File: src/rtl/unified_mem_arbiter.sv
`default_nettype none
// ============================================================================
// Module      : unified_mem_arbiter
// Description : Shares one synchronous-read memory port between instruction
//               fetch and data load/store, with bounded fetch starvation.
// Revision    : 1.0 - initial release
// ============================================================================
module unified_mem_arbiter #(
    parameter int XLEN         = 32,
    parameter int STARVE_LIMIT = 3
) (
    input  logic            clk,
    input  logic            reset,

    input  logic            if_req,
    input  logic [XLEN-1:0] if_addr,
    output logic            if_stall,
    output logic            if_rvalid,
    output logic [XLEN-1:0] if_rdata,

    input  logic            d_req,
    input  logic [3:0]      d_we,
    input  logic [XLEN-1:0] d_addr,
    input  logic [XLEN-1:0] d_wdata,
    output logic            d_stall,
    output logic            d_rvalid,
    output logic [XLEN-1:0] d_rdata,

    output logic            mem_en,
    output logic [3:0]      mem_we,
    output logic [XLEN-1:0] mem_addr,
    output logic [XLEN-1:0] mem_wdata,
    input  logic [XLEN-1:0] mem_rdata
);

    typedef enum logic [1:0] {
        TAG_NONE = 2'd0,
        TAG_IF   = 2'd1,
        TAG_D    = 2'd2
    } tag_t;

    localparam logic [3:0] c_STARVE_LIMIT = 4'(STARVE_LIMIT);

    tag_t            r_tag;
    tag_t            w_tag_next;
    logic [3:0]      r_starve_cnt;
    logic [XLEN-1:0] r_hold_if;
    logic [XLEN-1:0] r_hold_d;
    logic            w_force_if;
    logic            w_if_grant;
    logic            w_d_grant;

    // Grant depends only on requests and the starvation counter, never on mem_rdata.
    always_comb begin
        w_force_if = (r_starve_cnt == c_STARVE_LIMIT);
        w_if_grant = !reset && if_req && (!d_req || w_force_if);
        w_d_grant  = !reset && d_req && !w_if_grant;
        if_stall   = !reset && if_req && !w_if_grant;
        d_stall    = !reset && d_req && !w_d_grant;
    end

    always_comb begin
        mem_en    = 1'b0;
        mem_we    = 4'b0000;
        mem_addr  = '0;
        mem_wdata = '0;
        if (w_if_grant) begin
            mem_en   = 1'b1;
            mem_addr = if_addr;
        end else if (w_d_grant) begin
            mem_en    = 1'b1;
            mem_we    = d_we;
            mem_addr  = d_addr;
            mem_wdata = d_wdata;
        end
    end

    always_comb begin
        w_tag_next = TAG_NONE;
        if (w_if_grant) begin
            w_tag_next = TAG_IF;
        end else if (w_d_grant && (d_we == 4'b0000)) begin
            w_tag_next = TAG_D;
        end
    end

    always_ff @(posedge clk) begin
        if (reset) begin
            r_tag <= TAG_NONE;
        end else begin
            r_tag <= w_tag_next;
        end
    end

    // A return whose owner was captured before reset is dropped while reset is high.
    assign if_rvalid = !reset && (r_tag == TAG_IF);
    assign d_rvalid  = !reset && (r_tag == TAG_D);

    always_ff @(posedge clk) begin
        if (reset) begin
            r_starve_cnt <= 4'd0;
        end else if (if_req && !w_if_grant) begin
            if (r_starve_cnt != c_STARVE_LIMIT) begin
                r_starve_cnt <= r_starve_cnt + 4'd1;
            end
        end else begin
            r_starve_cnt <= 4'd0;
        end
    end

    always_ff @(posedge clk) begin
        if (reset) begin
            r_hold_if <= '0;
            r_hold_d  <= '0;
        end else begin
            if (if_rvalid) begin
                r_hold_if <= mem_rdata;
            end
            if (d_rvalid) begin
                r_hold_d <= mem_rdata;
            end
        end
    end

    assign if_rdata = if_rvalid ? mem_rdata : r_hold_if;
    assign d_rdata  = d_rvalid  ? mem_rdata : r_hold_d;

endmodule
`default_nettype wire

File: config.mk
export PLATFORM = asap7
export DESIGN_NAME = unified_mem_arbiter
export DESIGN_NICKNAME = d
export VERILOG_FILES = /design/src/rtl/unified_mem_arbiter.sv
export SDC_FILE = /design/constraint.sdc
export NUM_CORES = 1
export LEC_CHECK = 0
export ABC_AREA = 0
export BUFFER_PORTS_ARGS = -buffer_cell BUFx4_ASAP7_75t_R
export CORE_ASPECT_RATIO = 0.6
export CORE_MARGIN = 1
export CORE_UTILIZATION = 50
export CORNER = TC
export CTS_CLUSTER_SIZE = 12
export DETAILED_ROUTE_END_ITERATION = 7
export GPL_ROUTABILITY_DRIVEN = 0
export PLACE_DENSITY = 0.88
export SKIP_LAST_GASP = 1
export SYNTH_ARGS = -nofsm -noshare
export SYNTH_HDL_FRONTEND = slang
export SYNTH_SLANG_ARGS = --single-unit
File: constraint.sdc
# times in ps, capacitances in fF
create_clock -name clk -period 710 [get_ports clk]
set_input_delay 106.5 -clock clk [delete_from_list [all_inputs] [get_ports clk]]
set_output_delay 106.5 -clock clk [all_outputs]
set_load 3 [all_outputs]
==> results.txt, run 1 <==
The run finished with clean final reports. After synthesis the netlist holds a flip-flop and latch count of 70. The tools report the number of global-route vias before repair as 5,692. After floorplanning, the core was sized to cover 113 sq um. IR analysis of the VDD net gives a maximum drop of 1.49 mV.

Clock latency on the worst-skew pair, taken at its later pin, is 62 ps. Setup repair after global routing left no endpoint under its margin. The first TritonRoute pass finished after 4 iterations. STA classifies the critical path endpoint as an output pin. The hold-fix buffer count after cts was 0; the actual transition at the worst max-transition pin was 261 ps.

For the final database, setup skew stands at 3.34 ps. The top fanout value on the critical path works out to 67. For the count of final hold-check violations, the log shows 0. The floorplan step set the die height to 10.4 um. In this design, the stage delay of the slowest critical-path cell is 71 ps. The critical path start-end classification is in2out.

The number of vias in the routed layout is 6,222, and the power per standard cell area is 3310 mW/mm^2. Remaining routing DRC violations: 0. The run gives 286 uW as the power after layout.

Cell type with the highest aggregate area in the netlist: DFFHQNx1_ASAP7_75t_R. The share of the synthesized area in the top cell type came out at 34.5%. STA classifies the critical path startpoint as an input port.

In this run the cell area measured after placement is 84.2 sq um. The logs give 850 for the total number of nets in the final design and 3 for the depth of the CTS H-tree. Fraction of M2 tracks used by global routing: 26.9%. In this run, post-CTS repair resized a total of 0 instances. The routed wire length is 1.93 mm, and the final setup violation count is 0. Counting the buffers created by CTS gives 9.

The sequential share of the synthesized area came out at 34.5%. The logs give 30 for the number of core rows and 273 for the top-level I/O count. In this run the cell area of the synthesized design comes to 59.2 sq um. Cells with a size suffix above 1 make up 64.4% of the layout.

After synthesis, the netlist uses 19 different library cells. Across all register-to-register paths, the minimum setup slack is 351 ps. Dividing the final minimum period by the clock period gives 79.3%. Clock-pin slew was measured on the worst setup and hold paths at 23 ps. The die boundary width was 16.1 um; the detailed router's first-iteration violation count was 151. The cell sitting at the root of the clock tree is a BUFx4_ASAP7_75t_R. The run gives 0 ps as the setup TNS.

The global routing stage identified its most utilized layer as M2. The count of nets left with antenna violations after detail routing came out at 0. In the post-synthesis netlist, the biggest area contributors are DFFHQNx1_ASAP7_75t_R, OA211x2_ASAP7_75t_R, OR4x1_ASAP7_75t_R. The worst path arrival time is 457 ps, and the via-per-instance ratio is 7.99. For the maximum clock path buffer count, the log shows 2. The routed length per placed instance was 2.48 um; the total grt overflow was 0. Area enclosed by the die boundary: 167 sq um. The pin count of the biggest net entering global routing is 71, and the leakage power of the design is 100 nW. The class of the tightest hold or removal check is reg2reg. In the global route stage, overall resource usage came out at 13.6%. Clock tree synthesis found a total of 70 sinks.

The mean post-synth cell area works out to 0.121 sq um. For the worst setup path, the data required time is 604 ps. The synthesis-to-layout area growth works out to 45.6%. The maximum frequency from static timing analysis was 1780 MHz.

The number of pins exceeding their max-slew limit in the final report came out at 0. The number of antenna diodes in the final layout is 0. The synthesized net count is 625. The first global-routing pass estimated 2.95 mm of wire.

The tools report the number of warning messages in the yosys log as 1. The logs give 21.8% for the M3 usage in global routing and 0 for the number of setup buffers added after CTS. The cell count after synthesis came out at 489. After layout, the minimum clock period comes to 563 ps. TritonCTS built the clock tree.

Walking the worst path, the cells encountered are BUFx4 -> INVx1 -> BUFx3 -> AND3x1 -> BUFx3 -> OA21x2 -> BUFx4. Summing all non-filler instances in the final layout gives an area of 86.3 sq um. In this run the tool buffered the top-level ports with 272 buffer cells. At the end of the flow the core is filled with cells to 76.1%. The max-capacitance violation count was 0. The wire-length estimate of the detail-placed layout is 1.48 mm. The initial core utilization is 52.3%. The slowest stage of the critical path belongs to the cell BUFx3_ASAP7_75t_R. Relative max-transition margin: 18.4%. Global-route M4 utilization: 11.5%.
-- cells in the mapped netlist --
cell and number:
NAND2x1_ASAP7_75t_R 2, AND2x2_ASAP7_75t_R 3, AND3x1_ASAP7_75t_R 42, OAI21x1_ASAP7_75t_R 2, DFFHQNx1_ASAP7_75t_R 70, OR4x2_ASAP7_75t_R 1
BUFx6f_ASAP7_75t_R 4, AO33x2_ASAP7_75t_R 32, BUFx2_ASAP7_75t_R 56, AND4x2_ASAP7_75t_R 1, BUFx3_ASAP7_75t_R 4, OR2x2_ASAP7_75t_R 2
AND4x1_ASAP7_75t_R 1, OA211x2_ASAP7_75t_R 66, OR4x1_ASAP7_75t_R 65, OA21x2_ASAP7_75t_R 64, OR3x1_ASAP7_75t_R 2, NOR2x1_ASAP7_75t_R 2
INVx1_ASAP7_75t_R 70
-- cell usage in the layout (no fill, tap or decap), types with 3 or more instances in the layout --
master / n
OA21x2_ASAP7_75t_R: 64
INVx1_ASAP7_75t_R: 70
AND2x2_ASAP7_75t_R: 3
DFFHQNx1_ASAP7_75t_R: 70
OA211x2_ASAP7_75t_R: 66
BUFx3_ASAP7_75t_R: 6
AO33x2_ASAP7_75t_R: 32
OR4x1_ASAP7_75t_R: 65
BUFx4_ASAP7_75t_R: 281
AND3x1_ASAP7_75t_R: 42
-- critical path, delay by kind of cell --
kind,cells,cell delay [ps]
AOI/OAI and AO/OA,1,44
buffers and inverters,5,234
and+or+nand+nor,1,37
-- sequential cells by signal (all words and copies together), names as in the netlist --
| signal | flops |
|---|---|
| r_hold_d | 32 |
| r_hold_if | 32 |
| r_starve_cnt | 4 |
| r_tag | 2 |
-- power breakdown --
part / internal, mW / leakage, nW / total [mW] / switching [mW]
clock network: 0.0486 / 2.61 / 0.0916 / 0.0430
registers: 0.119 / 15.4 / 0.121 / 0.00140
logic: 0.0432 / 82.0 / 0.0733 / 0.0300
-- metal layers --
metal / vias up / share of wire (%) / wire, um
M7: - / 0 / 0
M6: 2 / 0.41 / 8
M5: 10 / 10 / 194
M4: 191 / 23 / 436
M3: 759 / 38 / 740
M2: 2968 / 29 / 553
M1: 2292 / - / -
-- final cells by class --
type,count,area (sq um)
clock buffer,13,1.75
fill,594,27.0
sequential,70,20.4
tap,60,1.75
multi-input combinational,285,30.7
timing repair buffer,278,28.3
clock inverter,3,0.262
inverter,70,3.06
-- worst paths after layout --
check                  start               to  cells after the start
min          r_starve_cnt[0]  r_starve_cnt[0]                      1
min reg2reg  r_starve_cnt[0]  r_starve_cnt[0]                      1
max reg2reg         r_tag[0]    r_hold_if[23]                      4
max                    reset     if_rdata[22]                      7
-- per-stage QoR --
step	instances	setup WS (ps)	hold WS, ps
2_1_floorplan	489	353	64.2
5_1_grt	779	137	69.1
6_report	779	147	66.5
3_3_place_gp	763	150	65.8
4_1_cts	779	147	66.4
3_5_place_dp	763	147	66.5
-- cell families (layout without fill, tap and decap cells) --
logic type	after synthesis	count (layout)	share of synthesized area [%]
AO/OA/AOI/OAI	164	164	32.3
buffers and inverters	134	364	13.6
flip-flops	70	70	34.5
AND/OR/NAND/NOR	121	121	19.6
Note: power is estimated with default switching activity, not from simulation.
==> run 2: changes to the inputs <==
- CORE_UTILIZATION: 50 -> 42
- PLACE_DENSITY: 0.88 -> 0.79
- clock period: 710 -> 460 ps (I/O delays scaled with it)
==> run 2 against run 1 <==
Compared with the run above: final area increased by 0.98%; wire length increased by 0.52%; non-clock buffer count increased by 7; clock skew decreased by 0.27 ps; global-route usage decreased by 2.0 points; cell count increased by 1.7%; sequential power increased by 53%; critical path depth decreased by 3.
==> results.txt, run 2 (same netlist as run 1, synthesis figures left out) <==
Cell depth of the worst min-delay path: 2 (was 1). The diode insertion count for antenna repair was 0 (unchanged). The core footprint was 136 sq um (was 113 sq um); the required time reported for the critical path endpoint was 391 ps (was 604 ps). The combined global-route utilization of all metal layers is 11.7% (was 13.6%). For the global-route wire length before repair, the log shows 2.94 mm (was 2.95 mm). The class of the tightest hold or removal check was in2reg (was reg2reg). Dividing the final minimum period by the clock period gives 92.7%. For the number of setup buffers added after CTS, the log shows 0 (unchanged).

The final setup violation count is 0 (unchanged), and the setup slack after placement is 107 ps (was 147 ps). The length of the first detailed-routing pass in iterations was 5 (was 4); the HPWL reported at the end of detailed placement was 1.46 mm (was 1.48 mm). For the total grt overflow, the log shows 0 (unchanged).

The synthesis-to-layout area growth was 47.1% (was 45.6%); the number of core rows was 33 (was 30). TritonCTS built the clock tree. The fraction of layout cells with a size suffix above 1 was 64.9% (was 64.4%); the actual transition at the worst max-transition pin was 198 ps (was 261 ps). The buffer type at the clock tree root was BUFx4_ASAP7_75t_R (unchanged).

The tools report the endpoint of the worst hold path as r_starve_cnt[3] (was r_starve_cnt[0]). Routed length per placed instance: 2.45 um (was 2.48 um). Maximum clock path buffer count: 2 (unchanged). The number of port buffers came out at 272 (unchanged). The remaining routing DRC violations is 0 (unchanged). Most frequent cells in the layout: BUFx4_ASAP7_75t_R, DFFHQNx1_ASAP7_75t_R, INVx1_ASAP7_75t_R (was BUFx4_ASAP7_75t_R, INVx1_ASAP7_75t_R, DFFHQNx1_ASAP7_75t_R). The standard cell with the maximum stage delay on the critical path was OR4x2_ASAP7_75t_R (was BUFx3_ASAP7_75t_R).

The tools report the hold-fix buffer count after cts as 0 (unchanged). The tools report the number of global-route vias before repair as 5,794 (was 5,692). Switching share of power: 26.5% (was 26.1%). Internal power summed over all cells: 321 uW (was 211 uW).

The cell area after placement is 85.2 sq um (was 84.2 sq um). For the net switching component of the power, the log shows 116 uW (was 74.4 uW). The run gives 0 (unchanged) as the number of gates resized after cts. The run gives 357 ps (was 457 ps) as the worst path arrival time.

The top-level I/O count is 273 (unchanged), and the depth of the CTS H-tree is 3 (unchanged). For the initial core utilization, the log shows 43.5% (was 52.3%). For the setup TNS, the log shows 0 ps (unchanged).

The via-per-instance ratio is 7.83 (was 7.99). The run gives 38.2% (was 18.4%) as the relative max-transition margin. Leading cell type in the layout, fill and taps excluded: BUFx4_ASAP7_75t_R (unchanged). The final worst clock skew is 3.07 ps (was 3.34 ps), and the instance count after placement with tap cells included is 776 (was 763).

The tools report the startpoint type of the worst setup path as a flip-flop (was an input port). The leakage power of the design was 101 nW (was 100 nW); the longest individual stage delay on the worst path was 89 ps (was 71 ps). The detailed router's first-iteration violation count was 213 (was 151); the power per standard cell area was 5020 mW/mm^2 (was 3310 mW/mm^2). Critical path start-end classification: reg2out (was in2out). The tools report the filler-free cell count of the finished design as 792 (was 779). The number of buffers added by the clock tree synthesis step came out at 9 (unchanged). Worst hold path startpoint: d_req (was r_starve_cnt[0]). Worst voltage drop across the vdd grid: 2.27 mV (was 1.49 mV). Top flop regs: r_hold_d (32), r_hold_if (32), r_starve_cnt (4) (unchanged).

The tools report the max-capacitance violation count as 0 (unchanged). For the combinational share of power, the log shows 26.2% (was 25.7%). Setup repair after global routing left no endpoint under its margin. The number of sinks on the clock net is 70 (unchanged), and the number of pins exceeding their max-slew limit in the final report is 0 (unchanged).

The total number of nets in the final design is 857 (was 850), and the count of final hold-check violations is 0 (unchanged). The die boundary height was 11.2 um (was 10.4 um). The tools report the fraction of power consumed by sequential logic as 42.4% (was 42.3%). Cells along the critical path: OR2x2 -> OR4x2 -> AO33x2 -> BUFx4 (was BUFx4 -> INVx1 -> BUFx3 -> AND3x1 -> BUFx3 -> OA21x2 -> BUFx4).

The top fanout value on the critical path is 32 (was 67), and the clock insertion delay at the later pin of the skew report is 61 ps (was 62 ps). The area enclosed by the die boundary is 194 sq um (was 167 sq um). Routed wire length: 1.94 mm (was 1.93 mm). The final setup slack of the worst path is 33.7 ps (was 147 ps), and the die boundary width is 17.3 um (was 16.1 um). The tools report the kind of end point of the critical path as an output pin (unchanged).

The endpoint of the worst register-to-register path is r_hold_if[23] (unchanged). For the reg-to-reg setup timing slack, the log shows 176 ps (was 351 ps). Source of the worst register-to-register timing path: r_tag[1] (was r_tag[0]). For the maximum frequency from static timing analysis, the log shows 2350 MHz. The count of nets left with antenna violations after detail routing was 0 (unchanged); the clock network fraction of total power was 31.4% (was 32.1%).

Number of vias in the routed layout: 6,204 (was 6,222). The logic depth of the worst register-to-register path was 4 (unchanged). The run finished with clean final reports. The smallest clock period supported by the final layout is computed as 426 ps. For the final non-filler cell area, the log shows 87.1 sq um (was 86.3 sq um). The register clock-pin slew on the reported worst setup and hold paths is 22 ps (was 23 ps), and the pin count of the biggest net entering global routing is 66 (was 71).
## run 2: cell count changes in the layout (fill, tap and decap cells not counted), sizes merged
cell,before,now
BUF,291,298
## run 2: worst max path at each step
stage	slack [ps]	startpoint	to
floorplan	158	r_starve_cnt[0]	mem_addr[10]
global placement	112	r_starve_cnt[0]	mem_addr[29]
detailed placement	107	r_starve_cnt[0]	mem_addr[29]
CTS	36	r_starve_cnt[0]	mem_addr[29]
global route	17	r_tag[1]	if_rdata[21]
finish	34	r_starve_cnt[0]	mem_addr[29]
## run 2: layer usage
metal	up-vias	track usage, %	wire, um
M1	2306	-	-
M2	3094	24.1	635
M3	644	20.3	811
M4	160	9.11	358
M5	0	4.30	140
M6	0	0	0
M7	-	0	0
## run 2: area by class of cell
type,instances,area [sq um]
repair buffers,285,29.0
flip-flops and latches,70,20.4
well taps,66,1.92
clock buffers,13,1.66
fillers,705,49.1
inverters,70,3.08
clock inverters,3,0.277
multi-input cells,285,30.7
## run 2: power by group through the flow
| stage | clock network, mW | logic, mW | registers [mW] |
|---|---|---|---|
| 6_report | 0.137 | 0.115 | 0.185 |
| 5_1_grt | 0.145 | 0.119 | 0.186 |
| 4_1_cts | 0.139 | 0.115 | 0.186 |
| 3_5_place_dp | 0 | 0.115 | 0.193 |
| 3_3_place_gp | 0 | 0.114 | 0.193 |
| 2_1_floorplan | 0 | 0.0545 | 0.193 |
## run 2: metrics by stage
step | util [%] | hold slack, ps | total power, mW
2_1_floorplan | - | 64.2 | 0.247
3_3_place_gp | 62.5 | 66.3 | 0.307
3_5_place_dp | 62.5 | 67.1 | 0.308
4_1_cts | 64.0 | 34.2 | 0.439
5_1_grt | 64.0 | 33.3 | 0.449
6_report | 64.0 | 37.2 | 0.437
## run 2: worst max-delay path: cells and delay by family, from the launching register on
kind / cells / cell delay [ps]
AOI/OAI and AO/OA: 1 / 63
DFF: 1 / 66
and+or+nand+nor: 2 / 130
buffers and inverters: 1 / 31
==> run 3: changes to the inputs <==
- PLACE_DENSITY: 0.79 -> unset
- PLACE_DENSITY_LB_ADDON: unset -> 0.08
==> run 3 against run 2 <==
Compared with the run above: cell count stayed put; worst hold slack worse by 0.56 ps; flip-flop and latch count stayed put; worst setup slack worse by 1.3 ps; critical endpoint is now if_rdata[3]; count of clock-buffer cells in the layout is 1 higher; critical path type unchanged; critical path depth up 1; sequential share of layout area is essentially flat; sequential power hardly changed; non-clock buffer count did not move; first-iteration DRC count decreased by 14%; core utilization shrank 0.11 points.
==> results.txt, run 3 (same netlist as run 1, synthesis figures left out) <==
Core footprint: 136 sq um (unchanged). Final non-filler cell area: 87.0 sq um (was 87.1 sq um). The standard cell with the maximum stage delay on the critical path is DFFHQNx1_ASAP7_75t_R (was OR4x2_ASAP7_75t_R).

The run gives 0 ps (unchanged) as the setup TNS. The top fanout value on the critical path was 38 (was 32). Buffer type at the clock tree root: BUFx4_ASAP7_75t_R (unchanged). The length of the first detailed-routing pass in iterations came out at 4 (was 5). Setup repair after global routing left no endpoint under its margin. The kind of end point of the critical path was an output pin (unchanged). The number of port buffers came out at 272 (unchanged). The tools report the number of setup buffers added after CTS as 0 (unchanged).

Routed length per placed instance: 2.42 um (was 2.45 um). The global-route wire length before repair was 2.88 mm (was 2.94 mm); the combined global-route utilization of all metal layers was 11.4% (was 11.7%). The number of global-route vias before repair is 5,759 (was 5,794). The number of gates resized after cts is 0 (unchanged). The via-per-instance ratio works out to 7.83 (about the same). The time the worst path needs with I/O delays and setup works out to 428 ps (was 426 ps).

The leading cell type in the layout, fill and taps excluded was BUFx4_ASAP7_75t_R (unchanged). The routed wire length came out at 1.92 mm (was 1.94 mm). The startpoint type of the worst setup path is a flip-flop (unchanged). The run gives 1.67 mV (was 2.27 mV) as the worst voltage drop across the vdd grid. The final worst clock skew came out at 3.88 ps (was 3.07 ps).

The run finished with clean final reports. The portion of the clock cycle consumed by the worst path in the final layout was 93.0% (was 92.7%); the die boundary height was 11.2 um (unchanged). Top flop regs: r_hold_d (32), r_hold_if (32), r_starve_cnt (4) (unchanged). The number of pins exceeding their max-slew limit in the final report is 0 (unchanged), and the power per standard cell area is 4900 mW/mm^2 (was 5020 mW/mm^2). Count of final hold-check violations: 0 (unchanged). The die boundary width works out to 17.3 um (unchanged). Longest individual stage delay on the worst path: 93 ps (was 89 ps). The critical path start-end classification is reg2out (unchanged). The detailed router's first-iteration violation count was 184 (was 213); the clock insertion delay at the later pin of the skew report was 62 ps (was 61 ps). The required time reported for the critical path endpoint is 391 ps (about the same), and the register clock-pin slew on the reported worst setup and hold paths is 23 ps (was 22 ps). The fraction of layout cells with a size suffix above 1 was 64.9% (unchanged); the relative max-transition margin was 40.9% (was 38.2%).

For the HPWL reported at the end of detailed placement, the log shows 1.43 mm (was 1.46 mm). The initial core utilization came out at 43.5% (unchanged). The logs give 101 nW (about the same) for the leakage power of the design and 9 (unchanged) for the number of buffers added by the clock tree synthesis step. The run gives 0 (unchanged) as the max-capacitance violation count. The maximum clock path buffer count was 2 (unchanged).

The hold-fix buffer count after cts is 0 (unchanged), and the worst path arrival time is 359 ps (was 357 ps). Most frequent cells in the layout: BUFx4_ASAP7_75t_R, DFFHQNx1_ASAP7_75t_R, INVx1_ASAP7_75t_R (unchanged). Actual transition at the worst max-transition pin: 189 ps (was 198 ps). The run gives 85.2 sq um (about the same) as the cell area after placement. The run gives 857 (unchanged) as the total number of nets in the final design. The synthesis-to-layout area growth is 46.8% (was 47.1%). For the count of nets left with antenna violations after detail routing, the log shows 0 (unchanged). Class of the tightest hold or removal check: in2reg (unchanged). The tools report the number of sinks on the clock net as 70 (unchanged).

The number of vias in the routed layout is 6,201 (was 6,204). For the maximum frequency from static timing analysis, the log shows 2340 MHz (was 2350 MHz). The final setup violation count was 0 (unchanged).

The diode insertion count for antenna repair came out at 0 (unchanged). Cells along the critical path: INVx1 -> AND3x1 -> BUFx6f -> OA21x2 -> BUFx4 (was OR2x2 -> OR4x2 -> AO33x2 -> BUFx4). TritonCTS built the clock tree. The logs give 0 (unchanged) for the total grt overflow and 273 (unchanged) for the top-level I/O count. The remaining routing DRC violations is 0 (unchanged). The number of core rows was 33 (unchanged). The depth of the CTS H-tree came out at 3 (unchanged). The pin count of the biggest net entering global routing is 41 (was 66). The area enclosed by the die boundary came out at 194 sq um (unchanged).
==> run 3: cell types whose count changed in the layout (fill, tap and decap cells not counted), sizes merged <==
cell,change
INV,-1
BUF,+1
==> run 3: critical path: cells and delay by family, from the launching register on <==
family / cells / cell delay [ps]
AO/OA/AOI/OAI: 1 / 35
buffers and inverters: 3 / 95
flip-flops: 1 / 93
AND/OR/NAND/NOR: 1 / 56
==> run 3: where the power goes <==
group	total, mW	internal (mW)	switching [mW]
clock	0.126	0.0631	0.0629
sequential	0.186	0.184	0.00153
combinational	0.114	0.0670	0.0471
total	0.426	0.314	0.112
==> run 3: final cells by class <==
type / instances / area (sq um)
sequential: 70 / 20.4
clock buffer: 14 / 1.59
clock inverter: 2 / 0.146
tap: 66 / 1.92
multi-input combinational: 285 / 30.7
timing repair buffer: 285 / 29.1
fill: 734 / 49.2
inverter: 70 / 3.08
==> run 3: worst paths after layout <==
check | from | to | slack, ps | depth (start not counted)
max | r_tag[0] | if_rdata[3] | 32 | 5
min | d_req | r_starve_cnt[0] | 37 | 2
max reg2reg | r_tag[0] | r_hold_if[3] | 174 | 4
min reg2reg | r_starve_cnt[0] | r_starve_cnt[0] | 66 | 1
==> run 3: per-stage QoR <==
| step | instances | setup slack [ps] | power (mW) | util, % | hold slack (ps) |
|---|---|---|---|---|---|
| after floorplan | 489 | 158 | 0.247 | - | 64.2 |
| after global placement | 776 | 51.2 | 0.307 | 62.6 | 65.7 |
| after detailed placement | 776 | 45.6 | 0.308 | 62.6 | 66.3 |
| after CTS | 792 | 37.5 | 0.428 | 63.9 | 35.2 |
| after global routing | 792 | 22.2 | 0.437 | 63.9 | 33.9 |
| final | 792 | 32.4 | 0.426 | 63.9 | 36.7 |
==> run 3: routing by layer <==
metal	share of wire [%]	track usage, %	vias up	routed length, um
M1	-	-	2306	-
M2	35	25.2	3122	676
M5	9.8	5.57	2	188
M4	14	6.47	190	266
M7	0	0	-	0
M6	0	0	0	0
M3	41	19.4	581	785
